===== src/rtl/inst_fetch_unit.sv =====
// Multicycle instruction fetch stage: word reads over req/ack, instruction
// register presented to decode through valid/ready, with PC redirect support.
module inst_fetch_unit #(
  parameter int unsigned      XLEN     = 32,
  parameter logic [XLEN-1:0]  RESET_PC = '0
) (
  input  logic            clk,
  input  logic            rst,
  output logic            imem_req,
  output logic [XLEN-1:0] imem_addr,
  input  logic            imem_ack,
  input  logic [XLEN-1:0] imem_rdata,
  input  logic            imem_err,
  output logic            inst_valid,
  output logic [XLEN-1:0] inst,
  output logic [6:0]      opcode,
  output logic [XLEN-1:0] inst_pc,
  input  logic            inst_ready,
  input  logic            redirect_valid,
  input  logic [XLEN-1:0] redirect_pc,
  output logic            fetch_fault
);

  typedef enum logic [1:0] {
    IDLE  = 2'd0,
    FETCH = 2'd1,
    HOLD  = 2'd2,
    FAULT = 2'd3
  } state_e;

  state_e          state_q, state_d;
  logic [XLEN-1:0] pc_q, pc_d;
  logic [XLEN-1:0] ir_q, ir_d;
  logic [XLEN-1:0] inst_pc_q, inst_pc_d;
  logic            redir_pend_q, redir_pend_d;
  logic [XLEN-1:0] redir_pc_q, redir_pc_d;
  logic            redir_misaligned;

  // State and datapath registers; reset abandons any outstanding transaction.
  always_ff @(posedge clk or posedge rst) begin
    if (rst) begin
      state_q      <= IDLE;
      pc_q         <= RESET_PC;
      ir_q         <= '0;
      inst_pc_q    <= '0;
      redir_pend_q <= 1'b0;
      redir_pc_q   <= '0;
    end else begin
      state_q      <= state_d;
      pc_q         <= pc_d;
      ir_q         <= ir_d;
      inst_pc_q    <= inst_pc_d;
      redir_pend_q <= redir_pend_d;
      redir_pc_q   <= redir_pc_d;
    end
  end

  assign redir_misaligned = redirect_valid && (redirect_pc[1:0] != 2'b00);

  // Next-state and datapath updates; redirect beats sequential increment.
  always_comb begin
    state_d      = state_q;
    pc_d         = pc_q;
    ir_d         = ir_q;
    inst_pc_d    = inst_pc_q;
    redir_pend_d = redir_pend_q;
    redir_pc_d   = redir_pc_q;
    case (state_q)
      IDLE: state_d = FETCH;
      FETCH: begin
        if (redir_misaligned) begin
          state_d = FAULT;
        end else if (imem_ack && imem_err) begin
          state_d = FAULT;
        end else if (imem_ack && (redir_pend_q || redirect_valid)) begin
          // Acked word belongs to the stale path: drop it and refetch.
          pc_d         = redirect_valid ? redirect_pc : redir_pc_q;
          redir_pend_d = 1'b0;
        end else if (imem_ack) begin
          ir_d      = imem_rdata;
          inst_pc_d = pc_q;
          state_d   = HOLD;
        end else if (redirect_valid) begin
          // Keep the request stable; apply the target once the ack returns.
          redir_pc_d   = redirect_pc;
          redir_pend_d = 1'b1;
        end
      end
      HOLD: begin
        if (redir_misaligned) begin
          state_d = FAULT;
        end else if (redirect_valid) begin
          pc_d = redirect_pc;
          if (inst_ready) state_d = FETCH;
        end else if (inst_ready) begin
          pc_d    = pc_q + XLEN'(4);
          state_d = FETCH;
        end
      end
      FAULT: state_d = FAULT;
      default: state_d = IDLE;
    endcase
  end

  // Outputs decoded straight from state and registers.
  assign imem_req    = (state_q == FETCH);
  assign imem_addr   = pc_q;
  assign inst_valid  = (state_q == HOLD);
  assign inst        = ir_q;
  assign inst_pc     = inst_pc_q;
  assign opcode      = inst_valid ? ir_q[6:0] : 7'b0000000;
  assign fetch_fault = (state_q == FAULT);

endmodule


===== config.mk =====
export PLATFORM = ihp-sg13g2
export DESIGN_NAME = inst_fetch_unit
export DESIGN_NICKNAME = d
export VERILOG_FILES = /design/src/rtl/inst_fetch_unit.sv
export SDC_FILE = /design/constraint.sdc
export NUM_CORES = 1
export LEC_CHECK = 0
export BUFFER_PORTS_ARGS = -buffer_cell sg13g2_buf_2
export CORE_MARGIN = 30
export CORE_UTILIZATION = 54
export CTS_CLUSTER_SIZE = 8
export DETAILED_ROUTE_END_ITERATION = 12
export GPL_TIMING_DRIVEN = 0
export HOLD_SLACK_MARGIN = 0.02
export PLACE_DENSITY = 0.81
export SYNTH_ARGS = -nofsm -noshare
export SYNTH_HDL_FRONTEND = slang
export SYNTH_SLANG_ARGS = --single-unit

===== constraint.sdc =====
create_clock -name clk -period 3.3 [get_ports clk]
set_input_delay 0.495 -clock clk [delete_from_list [all_inputs] [get_ports clk]]
set_output_delay 0.495 -clock clk [all_outputs]
set_load 0.01 [all_outputs]

===== ihp-sg13g2_excerpts/config.mk =====
# Some lines of ihp-sg13g2/config.mk
# The design's config.mk overrides what is set with ?=.
export DONT_USE_CELLS += \
sg13g2_lgcp_1 \
sg13g2_sighold \
sg13g2_slgcp_1 \
sg13g2_dfrbp_2
export IO_PLACER_V ?= Metal2
export IO_PLACER_H ?= Metal3
export CORE_MARGIN ?= 17.5
export PLACE_DENSITY ?= 0.65
export MIN_ROUTING_LAYER    ?= Metal2
export MAX_ROUTING_LAYER    ?= Metal5

===== ihp-sg13g2_excerpts/tech.lef =====
# Some lines of ihp-sg13g2/lef/sg13g2_tech.lef
LAYER Metal1
  TYPE ROUTING ;
  DIRECTION HORIZONTAL ;
  PITCH 0.42 ;
  WIDTH 0.16 ;
END Metal1
LAYER Metal2
  TYPE ROUTING ;
  DIRECTION VERTICAL ;
  PITCH 0.48 ;
  WIDTH 0.20 ;
END Metal2
LAYER Metal3
  TYPE ROUTING ;
  DIRECTION HORIZONTAL ;
  PITCH 0.42 ;
  WIDTH 0.20 ;
END Metal3
LAYER Metal4
  TYPE ROUTING ;
  DIRECTION VERTICAL ;
  PITCH 0.48 ;
  WIDTH 0.20 ;
END Metal4
LAYER Metal5
  TYPE ROUTING ;
  DIRECTION HORIZONTAL ;
  PITCH 0.42 ;
  WIDTH 0.20 ;
END Metal5
# Some lines of ihp-sg13g2/lef/sg13g2_stdcell.lef
SITE CoreSite
  CLASS CORE ;
  SIZE 0.48 BY 3.78 ;
END CoreSite

===== ihp-sg13g2_excerpts/setRC.tcl =====
# Some lines of ihp-sg13g2/setRC.tcl
# kohm/um and pF/um, for estimates until the routed wires are extracted.
set_layer_rc -layer Metal2 -resistance 2.53519E-03 -capacitance 1.69121E-04
set_layer_rc -layer Metal3 -resistance 1.54329E-03 -capacitance 1.82832E-04
set_layer_rc -layer Metal4 -resistance 6.31424E-04 -capacitance 1.66454E-04
set_layer_rc -layer Metal5 -resistance 6.84051E-04 -capacitance 8.57431E-05
set_wire_rc -signal -resistance 2.07259E-03 -capacitance 1.73072E-04
set_wire_rc -clock -resistance 2.48603E-03 -capacitance 1.44812E-04

===== ihp-sg13g2_excerpts/cells.lib =====
/* Parts of the Liberty data used for synthesis and timing (excerpt, values as in the source).
   Cells: for some kinds of gate, the type with the most instances after synthesis (run 1). It also
   covers part of the worst setup path after synthesis (run 1). Delay tables are given for some arcs
   of that path. Of an arc's conditions, only those that set its delay on the path are kept. Further
   tables are examples, with their first few index points only. Everything else is left out. */
/* ihp-sg13g2/lib/sg13g2_stdcell_typ_1p20V_25C.lib */
library (sg13g2_stdcell_typ_1p20V_25C) {
  delay_model : table_lookup;
  capacitive_load_unit (1,pf);
  leakage_power_unit : "1pW";
  time_unit : "1ns";
  voltage_unit : "1V";
  nom_temperature : 25;
  nom_voltage : 1.2;
  operating_conditions (sg13g2_stdcell_typ_1p20V_25C) {
    process : 1;
    temperature : 25;
    voltage : 1.2;
  }
  lu_table_template (TIMING_DELAY_7x7ds1) {
    variable_1 : input_net_transition;
    variable_2 : total_output_net_capacitance;
  }
  power_lut_template (passive_POWER_7x1ds1) {
    variable_1 : input_transition_time;
  }
  cell (sg13g2_buf_1) {
    area : 7.2576;
    cell_leakage_power : 110.317;
    pin (X) {
      direction : "output";
      function : "A";
      timing () {
        related_pin : "A";
        timing_sense : positive_unate;
        timing_type : combinational;
        cell_rise (TIMING_DELAY_7x7ds1) {
          index_1 ("0.0186, 0.0966, 0.174, 0.3294, 0.6408, 1.263, 2.5074");
          index_2 ("0.001, 0.0234, 0.039, 0.0648, 0.108, 0.18, 0.3");
          values ( \
            "0.0497009, 0.115315, 0.158891, 0.230819, 0.350969, 0.551218, 0.884669", \
            "0.0829743, 0.149228, 0.192875, 0.26469, 0.385024, 0.585176, 0.91895", \
            "0.103788, 0.170779, 0.214343, 0.286279, 0.406452, 0.606907, 0.940268", \
            "0.132908, 0.202704, 0.246186, 0.317797, 0.437829, 0.63809, 0.971759", \
            "0.172056, 0.249008, 0.292117, 0.363637, 0.483223, 0.683356, 1.01661", \
            "0.224761, 0.315172, 0.358203, 0.429152, 0.5489, 0.747993, 1.08054", \
            "0.295565, 0.406667, 0.45348, 0.525325, 0.64542, 0.845755, 1.1786" \
          );
        }
      }
    }
    pin (A) {
      direction : "input";
      capacitance : 0.00226339;
      rise_capacitance : 0.00229273;
      fall_capacitance : 0.00223405;
    }
  }
  cell (sg13g2_dfrbpq_1) {
    area : 48.9888;
    cell_leakage_power : 510.516;
    pin (Q) {
      direction : "output";
      function : "IQ";
    }
    pin (CLK) {
      direction : "input";
      capacitance : 0.00276968;
      rise_capacitance : 0.00296935;
      fall_capacitance : 0.00253673;
      internal_power () {
        rise_power (passive_POWER_7x1ds1) {
          index_1 ("0.0186, 0.0966, 0.174");
          values ( \
            "0.0110468, 0.0106605, 0.0106869" \
          );
        }
      }
    }
    pin (D) {
      direction : "input";
      capacitance : 0.00141962;
      rise_capacitance : 0.00140953;
      fall_capacitance : 0.00142972;
    }
    pin (RESET_B) {
      direction : "input";
      capacitance : 0.00508666;
      rise_capacitance : 0.00509659;
      fall_capacitance : 0.00507838;
    }
    ff (IQ,IQN) {
      clear : "RESET_B'";
      clocked_on : "CLK";
      next_state : "D";
    }
  }
  cell (sg13g2_mux2_1) {
    area : 18.144;
    cell_leakage_power : 246.339;
    pin (X) {
      direction : "output";
      function : "(!S*A0)+(S*A1)";
      timing () {
        related_pin : "S";
        timing_sense : negative_unate;
        timing_type : combinational;
        when : "(A0 * !A1)";
        cell_fall (TIMING_DELAY_7x7ds1) {
          index_1 ("0.0186, 0.0966, 0.174, 0.3294, 0.6408, 1.263, 2.5074");
          index_2 ("0.001, 0.0234, 0.039, 0.0648, 0.108, 0.18, 0.3");
          values ( \
            "0.138607, 0.204684, 0.240811, 0.299048, 0.395457, 0.555442, 0.821987", \
            "0.171992, 0.237997, 0.274246, 0.332492, 0.428918, 0.58914, 0.855724", \
            "0.193266, 0.259153, 0.295551, 0.353757, 0.450214, 0.610351, 0.876965", \
            "0.223782, 0.289763, 0.326061, 0.384371, 0.480781, 0.640974, 0.90745", \
            "0.268417, 0.334422, 0.370815, 0.429111, 0.525507, 0.685743, 0.952196", \
            "0.330238, 0.396961, 0.433315, 0.491585, 0.588106, 0.748273, 1.01484", \
            "0.412935, 0.481315, 0.517845, 0.576458, 0.672935, 0.833431, 1.0999" \
          );
        }
      }
    }
    pin (A0) {
      direction : "input";
      capacitance : 0.00278055;
      rise_capacitance : 0.00282301;
      fall_capacitance : 0.00273808;
    }
    pin (A1) {
      direction : "input";
      capacitance : 0.00288461;
      rise_capacitance : 0.0029269;
      fall_capacitance : 0.00284232;
    }
    pin (S) {
      direction : "input";
      capacitance : 0.00505031;
      rise_capacitance : 0.00509659;
      fall_capacitance : 0.00500403;
    }
  }
  cell (sg13g2_o21ai_1) {
    area : 9.072;
    cell_leakage_power : 126.64;
    pin (Y) {
      direction : "output";
      function : "!((A1+A2)*B1)";
      timing () {
        related_pin : "B1";
        timing_sense : negative_unate;
        timing_type : combinational;
        when : "(!A1 * A2)";
        cell_fall (TIMING_DELAY_7x7ds1) {
          index_1 ("0.0186, 0.0966, 0.174, 0.3294, 0.6408, 1.263, 2.5074");
          index_2 ("0.001, 0.0234, 0.039, 0.0648, 0.108, 0.18, 0.3");
          values ( \
            "0.0305325, 0.125421, 0.189685, 0.295857, 0.473533, 0.769475, 1.2627", \
            "0.0513187, 0.164905, 0.230136, 0.336448, 0.514298, 0.81075, 1.30396", \
            "0.0623565, 0.198658, 0.268314, 0.376429, 0.554242, 0.850408, 1.34397", \
            "0.0764785, 0.250706, 0.332275, 0.450627, 0.633447, 0.929889, 1.42266", \
            "0.0946925, 0.325776, 0.429484, 0.57201, 0.778373, 1.08925, 1.58432", \
            "0.116567, 0.429012, 0.565673, 0.750947, 1.00547, 1.36629, 1.89842", \
            "0.139551, 0.558188, 0.747135, 0.995308, 1.33004, 1.78661, 2.42144" \
          );
        }
      }
    }
    pin (A1) {
      direction : "input";
      capacitance : 0.00337155;
      rise_capacitance : 0.00346418;
      fall_capacitance : 0.00327892;
    }
    pin (A2) {
      direction : "input";
      capacitance : 0.0033406;
      rise_capacitance : 0.00352754;
      fall_capacitance : 0.00315366;
    }
    pin (B1) {
      direction : "input";
      capacitance : 0.00320963;
      rise_capacitance : 0.00329962;
      fall_capacitance : 0.00311964;
    }
  }
}

* Word level (Yosys, flattened, before mapping) *
Index checks and enable logic that the tools add are counted.

storage, ports and cells
  flip-flop bits (word level) = 131
  word-level logic and storage cells = 55

cells by class
  add/subtract/negate cells = 1
  eq/ne operators = 12
  bitwise gates (word level) = 4
  reduce and logical (&&, ||, !) cells = 13
  muxes and demuxes = 19

operators with widths
  kind                   count
  $mux 32                7
  $pmux 32 s2            1
  $add 32x3->32 const B  1
  $reduce_and 5->1       3
  $mux 2                 6
  $pmux 2 s4             1
  $mux 7                 1
  $ne 2x2->1 const B     3
  $ne 3x1->1 const B     2
  $reduce_and 6->1       1
  $reduce_bool 2->1      3
  $eq 2x2->1 const B     2
  $ne 2x1->1 const B     2
  $ne 4x1->1 const B     1
  $ne 4x4->1 const B     1
  $not 1->1              4
  $logic_and 1x1->1      3
  $mux 1                 3
  $reduce_and 3->1       1
  $eq 2x1->1 const B     1
  $logic_not 2->1        1
  $logic_or 1x1->1       1

* Longest topological paths before layout *
Gate-level depths: netlist (run 1).

  depth after elaboration = 6
  mapped depth = 8
  mapped depth without buffers = 6

* Worst setup path after synthesis (run 1) *
No wires, ideal clock.

  path kind = input to register
  start point = input port redirect_valid
  end point = register redir_pc_q[20]
  setup time = 122 ps
  path buffers = 4
  setup slack = 1,831 ps
  cell stages on the path = 7
  arrival = 1,347 ps
  required time = 3,178 ps
  cell sequence = buf_1 > o21ai_1 > buf_2 > nand4_1 > buf_1 > buf_1 > mux2_1

on the way
  cells in the longest elaborated chain, start to end = 4

RTL lines
  element                     RTL line  text
  start, declared             19        input logic redirect_valid,
  $logic_or 1x1->1            75        end else if (imem_ack && (redir_pend_q || redirect_valid)) begin
  $logic_and 1x1->1           75
  $not 1->1 (no line)         n/a
  $reduce_and 5->1 (no line)  n/a
  end signal, assigned        54        redir_pc_q <= redir_pc_d;
  end, declared               36        logic [XLEN-1:0] redir_pc_q, redir_pc_d;

Parallel ways exist; a longest one is shown, timed or not.
A chain may end at the register's enable or synchronous reset.

* Worst setup path in the final report (run 1) *
  start point = register state_q[0]
  end point = register inst_pc_q[4] (netlist: inst_pc[4])

on the way
  cells in the longest elaborated chain, start to end = 2

RTL lines
  element                     RTL line  text
  start, declared             31        state_e state_q, state_d;
  start signal, assigned      49        state_q <= state_d;
  $eq 2x1->1                  68        case (state_q)
  $reduce_and 5->1 (no line)  n/a
  end signal, assigned        52        inst_pc_q <= inst_pc_d;
  end, declared               34        logic [XLEN-1:0] inst_pc_q, inst_pc_d;

Every way passes these cells.

* The excerpt's cells in the synthesized netlist (run 1) *
cells by type
  cell              count  area of all instances (um^2)
  dfrbpq_1          131    6,417.5
  mux2_1            82     1,487.8
  o21ai_1           58     526.2
  buf_1             36     261.3
  other types (23)  288    2,826.2
  all cells         595    11,518.9

* Slew, load and delay along the worst setup path after synthesis (run 1) *
No wires, ideal clock.

launch
  path kind = input to register
  arrival at the input port = 0.4950 ns

arcs
  cell     timing arc  edge in and out  input slew (ns)  fanout  load capacitance (pF)  arc delay (ns)
  buf_1    A -> X      rise -> rise     0.0000           9       0.0264                 0.1157
  o21ai_1  B1 -> Y     rise -> fall     0.1158           1       0.0026                 0.0624
  buf_2    A -> X      fall -> fall     0.0454           7       0.0187                 0.0975
  nand4_1  C -> Y      fall -> rise     0.0420           1       0.0023                 0.0468
  buf_1    A -> X      rise -> rise     0.0421           5       0.0174                 0.1080
  buf_1    A -> X      rise -> rise     0.0804           10      0.0510                 0.2191
  mux2_1   S -> X      rise -> fall     0.2150           1       0.0014                 0.2026

end of the path
  arrival = 1.3471 ns
  required time = 3.1783 ns
  setup slack = 1.8312 ns

==> run metrics, run 1 <==
Rel. slew slack 82.29%; share of layout cells above drive strength 1 a little over a quarter; RSZ-0062 raised after global routing no; Seq/Total Area, Yosys a little under three fifths; Post-CTS Hold Fix Bufs 0; Tap Cells 0; #FFs+latches synth around 130; diode count 0; Least-Margin Pin Slew between 400 and 500 ps; die area between 40000 and 50000 um^2; routing usage on Metal2 between 20% and 30%; final hold vios 0; Worst Setup End Kind flop; Startpoint Class flop; Mapped Area roughly 12000 um^2; P_leak ~500 nW; post-synthesis mux area share about 13%; post-layout util 72.13%; clock skew approximately 5.9 ps; io pins between 150 and 200; Routed Metal2 length ~15 mm; Die W 206.1 um; Metal4 usage less than 1%; synthesized instance count 595; clock net sink count about 130; P&R area growth vs syn 30.81%; hpwl dp about 25 mm; Rows 38; Post-synth top flop dfrbpq_1; pin count of the biggest net entering global routing 17; placed instance area ~14000 um^2; Residual DRC 0; CTS Root Buffer Type buf_8; Pwr Density about 310 nW/um^2; Iter 0 DRT Violations roughly 380; gpl congestion slightly above 0.6; crit share post-route slightly below 60%; Post-Place Worst Slack ~1100 ps; IO Port Bufs around 170; vias roughly 6k; gr usage total ~9.9%; Tmin final 1902 ps; Routed WL per cell approximately 36 um; clock buffer depth 3; HP Class reg2reg; violated checks max-fanout violations; DRT Pass-1 Iters 5; simple-gate share of the synthesized area ~15%; Core ar. roughly 21000 um^2; fin area between 15000 and 20000 um^2; status finished with violations; Synth Warn # 1; Initial Utilization roughly 55%; CTS tree done; Register Area between 6000 and 7000 um^2; nets@finish around 950; cts repair resizes 0; post-synth top area cell dfrbpq_1; TritonCTS Buffers around 50; Worst-Skew Late Latency 370 ps; library cells used by synthesis 27; largest family of logic cells by synthesized area simple AND/OR/NAND/NOR gates; post-CTS setup buffers 0; Setup Crit Path Kind reg2reg; Metal4 wire length about 1.7 mm; total gr overflow 0; Multi-input gate area 4567 um^2; die height 206.1 um; Mapped Avg Cell Area between 15 and 20 um^2; global-route wire length before repair 46.87 mm; Net Count, Synth between 600 and 700; Worst-path clk slew 20 ps; # fillers just over 900; vias in the first global route between 6k and 7k; routing usage on Metal3 around 16%; fin worst setup slack roughly 1400 ps; crit path DAT roughly 2100 ps; most common cell in the synthesized netlist dfrbpq_1; initial antenna violation count 0; FMAX about 530 MHz; Compound-Gate Fraction of Synth Area a little under an eighth; H-tree levels 5; final count of negative-setup-slack endpoints 0; max-fanout violation count 1; Max VDD drop roughly 6 mV; Final ANT Viol Nets 0; DR WL Metal3 around 15 mm; crit path max fanout 8; worst hold slack between 200 and 300 ps; max cap viols 0; final wirelength 32.08 mm; grt peak-use layer Metal2; top cell type's share of synthesized area between 50 and 60%; area share of xor/xnor cells in the synthesized design 0%; commonest cells in the netlist 131 x dfrbpq_1, 82 x mux2_1, 58 x o21ai_1, 36 x buf_1, 30 x nand2_1; Pins Over Slew Limit 0; worst path required time roughly 3500 ps; synth top area cells dfrbpq_1 56%, mux2_1 13%, o21ai_1 4.6%; Vias/cell 6.801
## flip-flops by register name, summed over array words and instances (netlist names)
register	cells
imem_addr	32
inst	32
inst_pc	32
redir_pc_q	32
state_q	2
redir_pend_q	1
## cell type report
| class | count | share of cell area [%] |
|---|---|---|
| plain buffers | 52 | 2.793 |
| clock buffers | 49 | 9.982 |
| clock inverters | 3 | 0.1084 |
| inverters | 21 | 0.7586 |
| multi-input cells | 391 | 30.31 |
| flip-flops and latches | 131 | 42.59 |
| repair buffers | 236 | 13.46 |
## final timing paths
check | startpoint | endpoint | slack [ps] | depth (start not counted)
max in group asynchronous | rst | inst_pc[3]$_DFFE_PP0P_ | 2010 | 6
max reg2reg | state_q[0]$_DFFE_PP0P_ | inst_pc[4]$_DFFE_PP0P_ | 1400 | 10
max | state_q[0]$_DFFE_PP0P_ | inst_pc[4]$_DFFE_PP0P_ | 1400 | 10
min | redir_pc_q[0]$_DFFE_PP0P_ | redir_pc_q[0]$_DFFE_PP0P_ | 280 | 1
min in group asynchronous | rst | redir_pc_q[22]$_DFFE_PP0P_ | 560 | 3
min reg2reg | redir_pc_q[0]$_DFFE_PP0P_ | redir_pc_q[0]$_DFFE_PP0P_ | 280 | 1
## metal layers
layer / vias to the layer above / share of wire [%]
Metal2: 2863 / 47
Metal5: - / 0.075
Metal3: 301 / 47
Metal4: 2 / 5.2
Metal1: 2839 / -
## kinds of logic (layout without fill, tap and decap cells)
family                 count (synthesis)  after routing
multiplexers                          82             82
AND/OR/NAND/NOR                      181            181
AO/OA/AOI/OAI                        128            128
buffers and inverters                 73            361
flip-flops                           131            131
## stage by stage
| step | power [W] | std cells | setup TNS (ps) |
|---|---|---|---|
| 3_5_place_dp | 0.002684 | 831 | 0 |
| 4_1_cts | 0.004707 | 883 | 0 |
| 3_3_place_gp | 0.002676 | 769 | -54540 |
| 2_1_floorplan | 0.002521 | 595 | 0 |
| 6_report | 0.004699 | 883 | 0 |
| 5_1_grt | 0.004824 | 883 | 0 |
## worst max-delay path, cell delays in order, from the launching register on
cell and delay (ps):
dfrbpq_1 200, nor2b_1 110, buf_2 90, buf_1 150, nand4_1 130, buf_1 210, buf_2 150, buf_1 170
buf_1 180, buf_1 230, o21ai_1 150
## layout by cell type (no fill, tap or decap)
cell type and instances:
a221oi_1 23, nand4_1 16, o21ai_1 58, and3_1 16, nand3_1 17, buf_1 98
nor4_2 1, nor2b_1 20, nor3_2 1, a21o_1 10, and4_1 8, a22oi_1 18
inv_1 24, buf_2 189, nor3_1 18, nand3b_1 2, dfrbpq_1 131, mux2_1 82
buf_8 34, a21oi_1 19, buf_16 16, nand2_1 30, nor4_1 4, nor2_1 19
and2_1 21, or2_1 2, or4_1 1, nand2b_1 5
## power by group
part / internal (W) / switching (W)
Sequential: 0.00230 / 0.0000663
Clock: 0.00144 / 0.000589
Combinational: 0.000140 / 0.000166
Total: 0.00388 / 0.000822
No activity file was read; power rests on OpenSTA's default activity.
==> run 2: changes to the inputs <==
--- a/config.mk
+++ b/config.mk
@@ -7,12 +7,12 @@
 export LEC_CHECK = 0
 export BUFFER_PORTS_ARGS = -buffer_cell sg13g2_buf_2
 export CORE_MARGIN = 30
-export CORE_UTILIZATION = 54
+export CORE_UTILIZATION = 49
 export CTS_CLUSTER_SIZE = 8
 export DETAILED_ROUTE_END_ITERATION = 12
 export GPL_TIMING_DRIVEN = 0
 export HOLD_SLACK_MARGIN = 0.02
-export PLACE_DENSITY = 0.81
+export PLACE_DENSITY = 0.78
 export SYNTH_ARGS = -nofsm -noshare
 export SYNTH_HDL_FRONTEND = slang
 export SYNTH_SLANG_ARGS = --single-unit
==> constraint.sdc (replaced) <==
create_clock -name clk -period 1.6 [get_ports clk]
set_input_delay 0.24 -clock clk [delete_from_list [all_inputs] [get_ports clk]]
set_output_delay 0.24 -clock clk [all_outputs]
set_load 0.01 [all_outputs]
==> run 2 against run 1 <==
The flow still finishes with violations (max-fanout violations); critical path type unchanged; register-to-register slack worse by 1300 ps; clock power is 110% higher; critical path depth shrank 2; core utilization down 6.2 points; cell area grew 0.92%; cell count is 0.57% higher; sequential share of layout area fell by 0.37 points; routed wire length rose by 0.30%; first-iteration DRC count grew 5.3%; flip-flop and latch count did not move; clock skew down 0.94 ps; critical endpoint is now imem_addr[19]$_DFFE_PP0P_; largest power group unchanged.
==> run metrics, run 2 (synthesis results as in run 1) <==
diode count 0; Worst-Skew Late Latency approximately 370 ps; R2R Path End imem_addr[19]$_DFFE_PP0P_; Worst Hold Endpoint redir_pend_q$_DFFE_PP0P_; most frequent cells in the layout 195 x buf_2, 130 x dfrbpq_1, 89 x buf_1, 82 x mux2_1, 58 x o21ai_1; die height roughly 210 um; hold path cells 2; Core ar. 23080 um^2; gpl congestion 0.5805; clock skew about 4.9 ps; clock buffer depth 3; TritonCTS Buffers 49; Residual DRC 0; Reg2Reg Setup Slack a little over 80 ps; share of layout cells above drive strength 1 ~30%; Metal4 wire length between 1.5 and 2 mm; hold_sp imem_ack; Rel. slew slack roughly 86%; fin area 15210 um^2; final hold vios 0; nets@finish between 900 and 1k; final wirelength between 30 and 40 mm; status finished with violations; Final ANT Viol Nets 0; placed cell count slightly above 800; most common cell after layout, fill and taps aside buf_2; HP Class in2reg; slowest CP cell nor4_2; initial antenna violation count 0; CTS Root Buffer Type buf_8; sequential share of power roughly half; cell internal pwr ~0.008 W; die area 45510 um^2; placed instance area ~14000 um^2; Setup Crit Path Kind reg2reg; Tmin final between 1500 and 2000 ps; fin worst setup slack 82.22 ps; Routed Metal2 length roughly 15 mm; final count of negative-setup-slack endpoints 0; crit share post-route a little over nine tenths; clock net sink count around 130; worst path required time about 1800 ps; crit path DAT ~1800 ps; total gr overflow 0; clock share of power approximately 43%; IO Port Bufs 174; # fillers between 1k and 1.5k; CP peak stage delay approximately 310 ps; Routed WL per cell around 36 um; Startpoint Class flop; P_leak 618.7 nW; Sw Pwr 0.001677 W; max-fanout violation count 1; CP Cell Sequence buf_8 -> nand4_1 -> buf_2 -> buf_1 -> nor4_2 -> and4_1 -> a221oi_1 -> o21ai_1; reg2reg start imem_addr[9]$_DFFE_PP0P_; Post-CTS Hold Fix Bufs 0; Gate power share 6.5%; DRT Pass-1 Iters 4; H-tree levels 5; vias in the first global route about 5.9k; Iter 0 DRT Violations a little under 400; Max VDD drop 10.91 mV; switching share of power between 10% and 20%; Die W 213.3 um; post-layout util between 60% and 70%; hpwl dp 25.70 mm; global-route wire length before repair ~46 mm; violated checks max-fanout violations; Vias/cell slightly below 7; crit path max fanout 7; vias around 6.0k; family with the most delay on the worst path simple AND/OR/NAND/NOR gates; DR WL Metal3 ~15 mm; Tap Cells 0; Rows 40; FMAX ~660 MHz; WP buf/inv 3; max cap viols 0; Pins Over Slew Limit 0; R2R cell count 8; overall power 0.009672 W; Worst-path clk slew 20 ps; Pwr Density ~640 nW/um^2; gr usage total 9.247%; Initial Utilization 49.91%; Post-Place Worst Slack -349.8 ps; io pins roughly 180; Worst Setup End Kind flop; Least-Margin Pin Slew ~340 ps; P&R area growth vs syn 32.01%; pin count of the biggest net entering global routing 17; CTS tree done; final cell count without fillers just under 900
## run 2: final cells by class
type	count	area, um^2	area share [%]
timing repair buffer	241	2125	13.97
sequential	131	6419	42.21
multi-input combinational	391	4594	30.21
clock inverter	3	16.33	0.1074
inverter	21	117.9	0.7756
buffer	52	430.0	2.828
clock buffer	49	1504	9.891
## run 2: worst max-delay path by stage
stage,from,endpoint,cells past startpoint
after floorplan,rst,imem_addr[0]$_DFFE_PP0P_,1
after global placement,rst,inst[24]$_DFFE_PP0P_,2
after detailed placement,redirect_valid,inst_pc[4]$_DFFE_PP0P_,10
after CTS,imem_addr[2]$_DFFE_PP0P_,imem_addr[17]$_DFFE_PP0P_,8
after global routing,imem_addr[2]$_DFFE_PP0P_,imem_addr[22]$_DFFE_PP0P_,9
final,imem_addr[9]$_DFFE_PP0P_,imem_addr[19]$_DFFE_PP0P_,8
## run 2: stage by stage
step           hold slack (ps)  setup TNS (ps)
3_5_place_dp             264.1           -6938
6_report                 57.38               0
2_1_floorplan            252.3               0
4_1_cts                  41.07          -4.265
5_1_grt                  35.05          -3.054
3_3_place_gp             262.3          -58980
## run 2: repair_timing
action	in CTS	in global routing
setup buffers	1	5
gates resized for setup	12	13
endpoints found under the setup margin	38	52
gates cloned	0	0
pin swaps	2	5
## run 2: power groups by stage
stage	clock, W	combinational (W)	sequential (W)
CTS	0.00420	0.000633	0.00488
global placement	0	0.000590	0.00491
floorplan	0	0.000271	0.00491
global route	0.00435	0.000684	0.00490
finish	0.00417	0.000629	0.00488
detailed placement	0	0.000627	0.00491
## run 2: layer usage
metal	vias to the layer above	share of wire [%]	track usage (%)
Metal5	-	0.037	0
Metal4	7	5.1	0.3179
Metal3	274	47	15.20
Metal2	2868	48	22.22
Metal1	2847	-	-
